===== config.mk =====
export PLATFORM = asap7
export DESIGN_NAME = ram_word_ctrl
export DESIGN_NICKNAME = d
export VERILOG_FILES = /design/src/rtl/mem_pkg.sv /design/src/rtl/mem_arb_rr.sv /design/src/rtl/ram_word_ctrl.sv
export SDC_FILE = /design/constraint.sdc
export NUM_CORES = 1
export LEC_CHECK = 0
export BUFFER_PORTS_ARGS = -buffer_cell BUFx4_ASAP7_75t_R
export CORE_MARGIN = 1.5
export CORE_UTILIZATION = 35
export CORNER = BC
export DETAILED_ROUTE_END_ITERATION = 6
export SLEW_MARGIN = 5
export SYNTH_ARGS = -nofsm -noshare
export SYNTH_HDL_FRONTEND = slang
export SYNTH_SLANG_ARGS = --single-unit

===== constraint.sdc =====
# times in ps, capacitances in fF
create_clock -name CLK -period 660 [get_ports CLK]
set_input_delay 33 -clock CLK [delete_from_list [all_inputs] [get_ports CLK]]
set_output_delay 33 -clock CLK [all_outputs]
set_load 0.5 [all_outputs]

===== src/rtl/mem_pkg.sv =====
// mem_pkg: shared access-size encoding, controller states and mapped RAM depth.
package mem_pkg;
   localparam int RAM_DEPTH = 1536;
   typedef enum logic [1:0] {SIZE_B = 2'b00, SIZE_H = 2'b01, SIZE_W = 2'b10} size_e;
   typedef enum logic [2:0] {IDLE, RD_ISSUE, RD_CAPT, WR, RESP} state_e;
   function automatic logic [1:0] last_idx(logic [1:0] size);
      return size == SIZE_B ? 2'd0 : size == SIZE_H ? 2'd1 : 2'd3;
   endfunction
endpackage


===== src/rtl/mem_arb_rr.sv =====
// mem_arb_rr: two-way round-robin grant; index 0 is fetch, index 1 is data.
module mem_arb_rr (
   input  logic       clk,
   input  logic       rst,
   input  logic       en,
   input  logic [1:0] req,
   output logic [1:0] gnt
);
   logic last;
   logic pick;
   assign pick = &req ? ~last : req[1];
   assign gnt = en && |req ? (pick ? 2'b10 : 2'b01) : 2'b00;
   always_ff @(posedge clk)
      if (rst) last <= 1'b0;
      else if (|gnt) last <= gnt[1];
endmodule


===== src/rtl/ram_word_ctrl.sv =====
// ram_word_ctrl: serialises fetch and data accesses into byte-wide RAM cycles,
// packing read bytes little-endian and rejecting bad sizes, misalignment and out-of-range bases.
module ram_word_ctrl #(
   parameter int RAM_DEPTH = mem_pkg::RAM_DEPTH,
   parameter int ADDR_W    = 11
) (
   input  logic              CLK,
   input  logic              RST,
   input  logic              IF_REQ,
   input  logic [ADDR_W-1:0] IF_ADDR,
   output logic              IF_GNT,
   output logic              IF_DONE,
   output logic              IF_ERR,
   output logic [31:0]       IF_RDATA,
   input  logic              D_REQ,
   input  logic              D_WE,
   input  logic [1:0]        D_SIZE,
   input  logic [ADDR_W-1:0] D_ADDR,
   input  logic [31:0]       D_WDATA,
   output logic              D_GNT,
   output logic              D_DONE,
   output logic              D_ERR,
   output logic [31:0]       D_RDATA,
   output logic              RAM_RE,
   output logic [ADDR_W-1:0] RAM_RADDR,
   input  logic [7:0]        RAM_RDATA,
   output logic              RAM_WE,
   output logic [ADDR_W-1:0] RAM_WADDR,
   output logic [7:0]        RAM_WDATA
);
   import mem_pkg::*;
   localparam logic [ADDR_W:0] DEPTH = (ADDR_W+1)'(RAM_DEPTH);
   state_e state, nxt_state, st;
   logic [1:0] gnt, size, cnt, g_size;
   logic [ADDR_W-1:0] base, g_addr, cur;
   logic [31:0] wdata, buf_q, nxt_buf, rd_val;
   logic sel, err, g_err, last;
   mem_arb_rr u_arb (
      .clk(CLK),
      .rst(RST),
      .en(state == IDLE && !RST),
      .req({D_REQ, IF_REQ}),
      .gnt(gnt)
   );
   assign g_addr = gnt[1] ? D_ADDR : IF_ADDR;
   assign g_size = gnt[1] ? D_SIZE : SIZE_W;
   assign g_err = g_size == 2'b11 || (g_size == SIZE_H && g_addr[0]) ||
                  (g_size == SIZE_W && g_addr[1:0] != 2'b00) || {1'b0, g_addr} >= DEPTH;
   assign last = cnt == last_idx(size);
   assign cur = base + ADDR_W'(cnt);
   // While reset is held every output behaves as in IDLE.
   assign st = RST ? IDLE : state;
   assign IF_GNT = gnt[0];
   assign D_GNT = gnt[1];
   assign IF_DONE = st == RESP && !sel;
   assign D_DONE = st == RESP && sel;
   assign IF_ERR = IF_DONE && err;
   assign D_ERR = D_DONE && err;
   assign rd_val = state == RD_CAPT ? nxt_buf : '0;
   always_comb begin
      nxt_state = state;
      nxt_buf = buf_q;
      RAM_RE = 1'b0;
      RAM_RADDR = '0;
      RAM_WE = 1'b0;
      RAM_WADDR = '0;
      RAM_WDATA = '0;
      case (st)
         IDLE: nxt_state = !(|gnt) ? IDLE : g_err ? RESP : (gnt[1] && D_WE) ? WR : RD_ISSUE;
         RD_ISSUE: begin
            RAM_RE = 1'b1;
            RAM_RADDR = cur;
            nxt_state = RD_CAPT;
         end
         RD_CAPT: begin
            RAM_RE = 1'b1;
            RAM_RADDR = cur;
            nxt_buf[{cnt, 3'b000} +: 8] = RAM_RDATA;
            nxt_state = last ? RESP : RD_ISSUE;
         end
         WR: begin
            RAM_WE = 1'b1;
            RAM_WADDR = cur;
            RAM_WDATA = wdata[{cnt, 3'b000} +: 8];
            nxt_state = last ? RESP : WR;
         end
         RESP: nxt_state = IDLE;
         default: nxt_state = IDLE;
      endcase
   end
   always_ff @(posedge CLK)
      if (RST) begin
         state <= IDLE;
         cnt <= '0;
         sel <= 1'b0;
         err <= 1'b0;
         size <= '0;
         base <= '0;
         wdata <= '0;
         buf_q <= '0;
         IF_RDATA <= '0;
         D_RDATA <= '0;
      end else begin
         state <= nxt_state;
         buf_q <= state == IDLE ? '0 : nxt_buf;
         cnt <= (state == RD_CAPT || state == WR) && !last ? cnt + 2'd1 : state == IDLE ? '0 : cnt;
         if (|gnt) begin
            sel <= gnt[1];
            base <= g_addr;
            size <= g_size;
            err <= g_err;
            wdata <= D_WDATA;
         end
         // Read data becomes visible together with DONE and then holds.
         if (nxt_state == RESP) begin
            if (state == IDLE ? gnt[1] : sel) D_RDATA <= rd_val;
            else IF_RDATA <= rd_val;
         end
      end
endmodule


==> impl_metrics.env, run 1 <==
export IMPL_via_per_inst=6.749
export IMPL_grt_usage_pct=6.949
export IMPL_fmax_mhz=2263
export IMPL_final_nets=1041
export IMPL_syn_area_sq_um=105.6
export IMPL_cp_arrival_ps=488
export IMPL_tritoncts="built"
export IMPL_htree_levels=4
export IMPL_initial_core_util_pct=35.83
export IMPL_area_delta_synth_final_pct=22.44
export IMPL_yosysSeqAreaShare_pct=40.86
export IMPL_synth_xor_xnor_area_share_pct=1.366
export IMPL_postCtsSetupRepairBufs=0
export IMPL_p_int_uw=665.2
export IMPL_maxCapViolCount=0
export IMPL_hold_class="input port to flip-flop"
export IMPL_status="finished clean"
export IMPL_gp_congestion=0.5292
export IMPL_grt_pass1_wl_microns=3675
export IMPL_layout_commonest_cell="BUFx4"
export IMPL_first_iter_violations=112
export IMPL_critPathKind="input port to flip-flop"
export IMPL_synthAdderAreaFrac_pct=0.1932
export IMPL_clock_path_buffers=2
export IMPL_drive_gt1_share_pct=47.05
export IMPL_required_ps=706
export IMPL_drc_errors=0
export IMPL_setup_violations=0
export IMPL_detail_route_antenna_nets=0
export IMPL_final_setup_worst_slack_ps=218.1
export IMPL_dieArea_sq_um=415.0
export IMPL_coreArea_sq_um=294.9
export IMPL_boundaryPins=171
export IMPL_p_switching_uw=239.3
export IMPL_fp_dieW_microns=20.37
export IMPL_rrSetupSlack_ps=262
export IMPL_dpl_hpwl_microns=1706
export IMPL_dp_cells=1059
export IMPL_fin_worst_skew_ps=3.449
export IMPL_vdd_drop_max_v=0.002060
export IMPL_ys_types=34
export IMPL_clock_root_buffer="BUFx4"
export IMPL_pwr_density_cell_nw_per_um2=6994
export IMPL_start_kind="input port"
export IMPL_synth_simple_area_share_pct=23.93
export IMPL_wl_per_cell_microns=2.161
export IMPL_instances_no_fill=1110
export IMPL_clkTransAtPathRegs_ps=15
export IMPL_slew_headroom_pct=42.04
export IMPL_power_leakage_uw=0.08326
export IMPL_gr_total_overflow=0
export IMPL_period_minus_slack_ps=441.9
export IMPL_finalCritPeriodShare_pct=66.95
export IMPL_total_power_uw=904.6
export IMPL_grt_pass1_vias=6964
export IMPL_pwr_share_seq_pct=43.5
export IMPL_cts_sinks=148
export IMPL_ys_warn_count=1
export IMPL_clkPwrFrac_pct=39.2
export IMPL_worst_pin_slew_ps=185.5
export IMPL_syn_area_per_cell_sq_um=0.1285
export IMPL_io_buffers=170
export IMPL_synth_compound_area_share_pct=24.78
export IMPL_rsz0062_at_grt="false"
export IMPL_wirelength_microns=2399
export IMPL_cts_resized=0
export IMPL_cts_buffers=17
export IMPL_finalHoldViolCount=0
export IMPL_synthCells=822
export IMPL_timing_hold_ws_ps=5.316
export IMPL_syn_num_nets=892
export IMPL_swShare_pct=26.45
export IMPL_insertion_delay_ps=62
export IMPL_worstPathMaxFanout=74
export IMPL_combinationalPowerShare_pct=17.3
export IMPL_final_cell_mix="171 x BUFx4, 148 x DFFHQNx1, 96 x INVx1"
export IMPL_drtPass1Iterations=4
export IMPL_grt_max_degree=76
export IMPL_vias=7491
export IMPL_dp_worst_setup_slack_ps=157.4
export IMPL_die_y_microns=20.37
export IMPL_slew_viol_final=0
export IMPL_fin_setup_tns_ps=0
export IMPL_n_antenna_cell=0
export IMPL_std_cell_rows=63
export IMPL_synth_comb_area_leader="compound AO/OA/AOI/OAI gates"
export IMPL_synth_seq_cells=148
export IMPL_endpoint_kind="flip-flop"
## path summary, 6_finish.rpt
path	end	depth (start not counted)	from
worst max register to register	D_RDATA[31]$_SDFFE_PP0P_	7	state[1]$_SDFF_PP0_
worst max-delay path	D_RDATA[15]$_SDFFE_PP0P_	10	RST
worst min register to register	D_RDATA[1]$_SDFFE_PP0P_	2	D_RDATA[1]$_SDFFE_PP0P_
worst min-delay path	wdata[20]$_SDFFE_PP0P_	3	D_WDATA[20]
## power groups by stage
stage	combinational, uW	clock (uW)	sequential (uW)
floorplan	110	0	400
global placement	155	0	404
detailed placement	155	0	404
CTS	158	359	394
global route	165	368	395
finish	156	355	393
## cells in the mapped netlist
| cell type | number | share of area, % |
|---|---|---|
| DFFHQNx1 | 148 | 41 |
| INVx1 | 96 | 4.0 |
| NAND2x1 | 74 | 6.1 |
| OA211x2 | 61 | 6.7 |
| AND2x2 | 53 | 4.4 |
| BUFx2 | 53 | 3.7 |
| OA21x2 | 52 | 5.0 |
| OR2x2 | 42 | 3.5 |
| AO21x1 | 40 | 3.3 |
| NOR2x1 | 38 | 3.1 |
| OR3x1 | 23 | 1.9 |
| OAI21x1 | 21 | 2.3 |
| AOI21x1 | 18 | 2.0 |
| NOR3x1 | 17 | 2.6 |
| AND3x1 | 16 | 1.3 |
| OA22x2 | 16 | 2.2 |
| OAI22x1 | 16 | 2.2 |
| BUFx3 | 9 | 0.75 |
| XOR2x2 | 7 | 1.1 |
| OR4x1 | 3 | 0.29 |
| OR5x1 | 3 | 0.33 |
| AND5x1 | 2 | 0.22 |
| AOI211x1 | 2 | 0.33 |
| XNOR2x2 | 2 | 0.30 |
| AO221x1 | 1 | 0.14 |
| AO22x1 | 1 | 0.12 |
| AO32x1 | 1 | 0.11 |
| AO33x2 | 1 | 0.14 |
| AOI22x1 | 1 | 0.14 |
| BUFx12f | 1 | 0.25 |
| BUFx4f | 1 | 0.11 |
| BUFx6f | 1 | 0.14 |
| FAx1 | 1 | 0.19 |
| NOR2x2 | 1 | 0.14 |
## through the flow
step,utilization (%),instance area (sq um)
final,43.87,129.3
after global routing,43.87,129.3
after CTS,43.84,129.3
after detailed placement,41.38,122.0
after global placement,41.38,122.0
after floorplan,-,105.6
## worst max-delay path: stages
cell and delay, ps:
BUFx4 55, INVx1 14, BUFx3 33, AND5x1 88
NAND2x1 79, INVx1 24, AO32x1 30, BUFx3 42
OR3x1 35, OAI21x1 7
## logic make-up (layout without fill, tap and decap cells)
family / count (synthesis) / after routing
buf+inv: 161 / 323
xor+xnor: 9 / 9
simple gates: 272 / 272
flops: 148 / 148
compound gates: 231 / 231
fa+ha+maj: 1 / 1
## area by class of cell
type / count / area, sq um
Timing Repair Buffer: 195 / 19.26
Multi-Input combinational cell: 513 / 53.11
Clock buffer: 23 / 4.534
Sequential cell: 148 / 43.16
Fill cell: 1516 / 165.5
Tap cell: 126 / 3.674
Inverter: 96 / 4.199
Clock inverter: 9 / 1.400
## routing by layer
metal / global-route usage [%] / vias up / routed length, microns
M1: - / 3024 / -
M2: 15.82 / 3997 / 1011
M3: 13.12 / 324 / 1076
M4: 1.947 / 146 / 139
M5: 3.208 / 0 / 171
M6: 0 / 0 / 0
M7: 0 / - / 0
## timing repair
| item | CTS | global route |
|---|---|---|
| hold buffers | 18 | 1 |
| endpoints found under the hold margin | 18 | 1 |
| endpoints found under the setup margin | 0 | 0 |
## flip-flops by register name, indices dropped and copies added, names as in the netlist
name      flops
size          2
buf_q        32
D_RDATA      32
err           1
wdata        32
cnt           2
IF_RDATA     32
base         11
sel           1
state         3
(Power assumes the default switching activity.)
==> run 2, diff against run 1 <==
Clock period 660 ps to 390 ps, I/O delays scaled along.
==> impl_metrics.env, run 2 (synthesis gave the netlist of run 1 again) <==
export IMPL_via_per_inst=6.586
export IMPL_gp_congestion=0.5335
export IMPL_finalCritPeriodShare_pct=93.26
export IMPL_fin_setup_tns_ps=0
export IMPL_pwr_density_cell_nw_per_um2=11520
export IMPL_insertion_delay_ps=62
export IMPL_area_delta_synth_final_pct=27.14
export IMPL_status="finished clean"
export IMPL_fmax_mhz=2750
export IMPL_first_iter_violations=189
export IMPL_grt_usage_pct=7.076
export IMPL_grt_pass1_vias=7233
export IMPL_dieArea_sq_um=415.0
export IMPL_grt_max_degree=76
export IMPL_cp_arrival_ps=344
export IMPL_final_nets=1099
export IMPL_layout_commonest_cell="BUFx4"
export IMPL_clock_path_buffers=2
export IMPL_critPathKind="flip-flop to output port"
export IMPL_finalHoldViolCount=0
export IMPL_final_setup_worst_slack_ps=26.30
export IMPL_cts_buffers=17
export IMPL_rsz0062_at_grt="false"
export IMPL_dpl_hpwl_microns=1751
export IMPL_grt_pass1_wl_microns=3747
export IMPL_period_minus_slack_ps=363.7
export IMPL_route_m3_wl_microns=1120
export IMPL_fin_worst_skew_ps=4.710
export IMPL_fillers=1516
export IMPL_detail_route_antenna_nets=0
export IMPL_dr_wl_m4_microns=128
export IMPL_tritoncts="built"
export IMPL_slew_headroom_pct=33.96
export IMPL_n_antenna_cell=0
export IMPL_drtPass1Iterations=2
export IMPL_wl_m2_microns=1044
export IMPL_power_leakage_uw=0.08604
export IMPL_htree_levels=4
export IMPL_drive_gt1_share_pct=50.10
export IMPL_clkTransAtPathRegs_ps=13
export IMPL_wirelength_microns=2461
export IMPL_die_y_microns=20.37
export IMPL_drc_errors=0
export IMPL_slew_viol_final=0
export IMPL_worst_pin_slew_ps=211.3
export IMPL_std_cell_rows=63
export IMPL_final_cell_mix="171 x BUFx4, 148 x DFFHQNx1, 95 x INVx1"
export IMPL_vdd_drop_max_v=0.003732
export IMPL_start_kind="flip-flop"
export IMPL_wl_per_cell_microns=2.107
export IMPL_cts_sinks=148
export IMPL_coreArea_sq_um=294.9
export IMPL_top_layer="M5"
export IMPL_dp_worst_setup_slack_ps=73.01
export IMPL_maxCapViolCount=0
export IMPL_io_buffers=170
export IMPL_hold_class="input port to flip-flop"
export IMPL_vias=7693
export IMPL_worstPathMaxFanout=15
export IMPL_total_power_uw=1547
export IMPL_final_core_util_pct=45.55
export IMPL_initial_core_util_pct=35.83
export IMPL_fp_dieW_microns=20.37
export IMPL_gr_total_overflow=0
export IMPL_endpoint_kind="output port"
export IMPL_required_ps=371
export IMPL_boundaryPins=171
export IMPL_clock_root_buffer="BUFx4"
export IMPL_setup_violations=0
[run 2: cell count changes in the layout (fill, tap and decap cells not counted), sizes merged]
| cell | before | now |
|---|---|---|
| INV | 103 | 102 |
| BUF | 218 | 274 |
| CKINVDC | 2 | 5 |
[run 2: report_power, final]
group	total, uW	switching [uW]	internal, uW
clock network	604	273	331
logic	278	119	159
registers	665	31.0	634
total	1550	423	1120
[run 2: routing by layer]
layer  GRT usage (%)  vias up
M6                 0        0
M7                 0        -
M4             1.881      127
M5             2.934        0
M3             13.54      319
M2             16.28     4107
M1                 -     3140
[run 2: worst paths after layout]
kind / slack, ps / start / end / cells after the start
worst max-delay path: 26 / cnt[1]$_SDFFE_PP0P_ / RAM_RADDR[10] / 10
worst min-delay path: 1 / RST / cnt[0]$_SDFFE_PP0P_ / 3
worst max register to register: 78 / sel$_SDFFE_PP0P_ / D_RDATA[31]$_SDFFE_PP0P_ / 7
worst min register to register: 43 / D_RDATA[15]$_SDFFE_PP0P_ / D_RDATA[15]$_SDFFE_PP0P_ / 2
[run 2: worst max-delay path, stage by stage (launching register included)]
cell and delay, ps:
DFFHQNx1 34, BUFx3 23, INVx2 20, FAx1 33, OR4x1 39, OR3x1 30, OR2x2 24, OR3x1 24
XNOR2x2 24, NOR2x1 8, BUFx4 20
[run 2: final cells by class]
type / instances / area (sq um) / area share [%]
Clock buffer: 21 / 4.272 / 3.181
Clock inverter: 11 / 2.274 / 1.694
Inverter: 96 / 4.214 / 3.138
Multi-Input combinational cell: 513 / 53.11 / 39.55
Sequential cell: 148 / 43.16 / 32.14
Tap cell: 126 / 3.674 / 2.736
Timing Repair Buffer: 253 / 23.59 / 17.57
[run 2: timing repair]
action / in CTS / in global routing
gates resized for setup: 0 / 1
endpoints found under the hold margin: 80 / 0
setup buffers: 0 / 0
hold buffers: 74 / 0
endpoints found under the setup margin: 0 / 4
[run 2: through the flow]
stage	area, sq um	hold slack, ps	instances
5_1_grt	134.3	0.3225	1168
3_5_place_dp	122.3	42.93	1062
3_3_place_gp	122.3	42.89	1062
4_1_cts	134.3	1.390	1168
2_1_floorplan	105.6	27.12	822
6_report	134.3	1.148	1168
==> run 3, diff against run 2 <==
Settings changed: CORE_ASPECT_RATIO from default to 1.5.
==> impl_metrics.env, run 3 (synthesis gave the netlist of run 1 again) <==
export IMPL_start_kind="flip-flop"
export IMPL_required_ps=371
export IMPL_status="finished clean"
export IMPL_cts_resized=0
export IMPL_ff2ff_path_depth=7
export IMPL_hold_class="input port to flip-flop"
export IMPL_grt_pass1_vias=7508
export IMPL_min_from="D_ADDR[1]"
export IMPL_fin_worst_skew_ps=3.222
export IMPL_finalCritPeriodShare_pct=91.92
export IMPL_final_nets=1111
export IMPL_vdd_drop_max_v=0.004928
export IMPL_die_y_microns=24.28
export IMPL_wl_m2_microns=995
export IMPL_slew_viol_final=0
export IMPL_grt_usage_pct=7.506
export IMPL_power_leakage_uw=0.08732
export IMPL_finalHoldViolCount=0
export IMPL_fillers=1551
export IMPL_initial_core_util_pct=35.45
export IMPL_route_m3_wl_microns=1301
export IMPL_grt_max_degree=76
export IMPL_pwr_density_cell_nw_per_um2=11790
export IMPL_setup_violations=0
export IMPL_fin_setup_tns_ps=0
export IMPL_dpl_hpwl_microns=1835
export IMPL_clkTransAtPathRegs_ps=12
export IMPL_vias=7667
export IMPL_first_iter_violations=168
export IMPL_htree_levels=4
export IMPL_r2r_start="sel$_SDFFE_PP0P_"
export IMPL_std_cell_rows=78
export IMPL_detail_route_antenna_nets=0
export IMPL_worst_pin_slew_ps=201.6
export IMPL_final_cell_mix="171 x BUFx4, 148 x DFFHQNx1, 96 x INVx1"
export IMPL_gp_congestion=0.5288
export IMPL_dp_worst_setup_slack_ps=75.96
export IMPL_cts_sinks=148
export IMPL_clock_path_buffers=2
export IMPL_coreArea_sq_um=298.0
export IMPL_n_antenna_cell=0
export IMPL_boundaryPins=171
export IMPL_drive_gt1_share_pct=50.57
export IMPL_dr_wl_m4_microns=162
export IMPL_layout_commonest_cell="BUFx4"
export IMPL_critPathKind="flip-flop to output port"
export IMPL_rsz0062_at_grt="false"
export IMPL_reg2reg_to="D_RDATA[25]$_SDFFE_PP0P_"
export IMPL_cp_arrival_ps=339
export IMPL_grt_pass1_wl_microns=3965
export IMPL_clock_root_buffer="BUFx4"
export IMPL_dieArea_sq_um=417.2
export IMPL_fmax_mhz=2790
export IMPL_wl_per_cell_microns=2.122
export IMPL_insertion_delay_ps=63
export IMPL_rrSetupSlack_ps=73
export IMPL_via_per_inst=6.336
export IMPL_drtPass1Iterations=4
export IMPL_final_setup_worst_slack_ps=31.52
export IMPL_instances_no_fill=1210
export IMPL_period_minus_slack_ps=358.5
export IMPL_hold_depth=4
export IMPL_maxCapViolCount=0
export IMPL_area_delta_synth_final_pct=29.01
export IMPL_tritoncts="built"
export IMPL_top_layer="M5"
export IMPL_gr_total_overflow=0
export IMPL_endpoint_kind="output port"
export IMPL_whs_endpoint="base[1]$_SDFFE_PP0P_"
export IMPL_slew_headroom_pct=36.99
export IMPL_cts_buffers=17
export IMPL_worstPathMaxFanout=11
export IMPL_wirelength_microns=2568
export IMPL_io_buffers=170
export IMPL_dp_cells=1093
export IMPL_fp_dieW_microns=17.18
export IMPL_drc_errors=0
export IMPL_final_core_util_pct=45.74
[run 3: cell types whose count changed in the layout (fill, tap and decap cells not counted), moves of 2 or more]
cell          before  now
BUFx24             1    4
CKINVDCx5p33       1    3
CKINVDCx6p67       3    0
BUFx2             74   86
INVx3              2    4
[run 3: power by group]
| group | switching (uW) | internal [uW] |
|---|---|---|
| sequential | 30.5 | 635 |
| combinational | 121 | 161 |
| clock | 255 | 404 |
[run 3: critical path, cell delays in order (launching register included)]
cell      delay (ps)
DFFHQNx1          38
INVx1             32
FAx1              36
OR4x1             39
OR3x1             30
OR2x2             24
OR3x1             24
XNOR2x2           24
NOR2x1             7
BUFx4             20
[run 3: how the worst max path moves through the flow]
stage / slack [ps] / cells after the start / endpoint / start
after global routing: 14 / 9 / RAM_WADDR[10] / cnt[1]$_SDFFE_PP0P_
after global placement: 81 / 9 / D_RDATA[29]$_SDFFE_PP0P_ / RST
after detailed placement: 76 / 7 / D_RDATA[18]$_SDFFE_PP0P_ / sel$_SDFFE_PP0P_
after floorplan: 89 / 10 / RAM_RADDR[10] / cnt[0]$_SDFFE_PP0P_
after CTS: 26 / 9 / RAM_RADDR[10] / cnt[1]$_SDFFE_PP0P_
final: 32 / 9 / RAM_WADDR[10] / cnt[1]$_SDFFE_PP0P_
[run 3: metal layers]
metal,global-route usage [%],vias up
M6,0,0
M4,2.513,92
M1,-,3164
M7,0,-
M5,2.850,0
M2,15.22,4101
M3,15.91,310
[run 3: cell type report]
type                            instances  area [sq um]  area share [%]
Multi-Input combinational cell        513         53.11           38.98
Sequential cell                       148         43.16           31.67
Timing Repair Buffer                  265         24.48           17.96
Clock buffer                           23         5.307           3.894
Tap cell                              156         4.549           3.338
Inverter                               96         4.199           3.081
Clock inverter                          9         1.473           1.081
[run 3: repair_timing]
item                      4_1_cts  5_1_grt
hold endpoints to repair       94        6
setup buffers                   0        0
hold buffers                   79        6
[run 3: through the flow]
step,power (uW),hold WS [ps],instance area [sq um]
final,1606,4.393,136.3
after floorplan,863.3,27.12,105.6
after global routing,1651,0.6105,136.3
after CTS,1617,0.2013,135.8
after detailed placement,947.8,42.75,123.3
after global placement,947.2,42.78,123.3
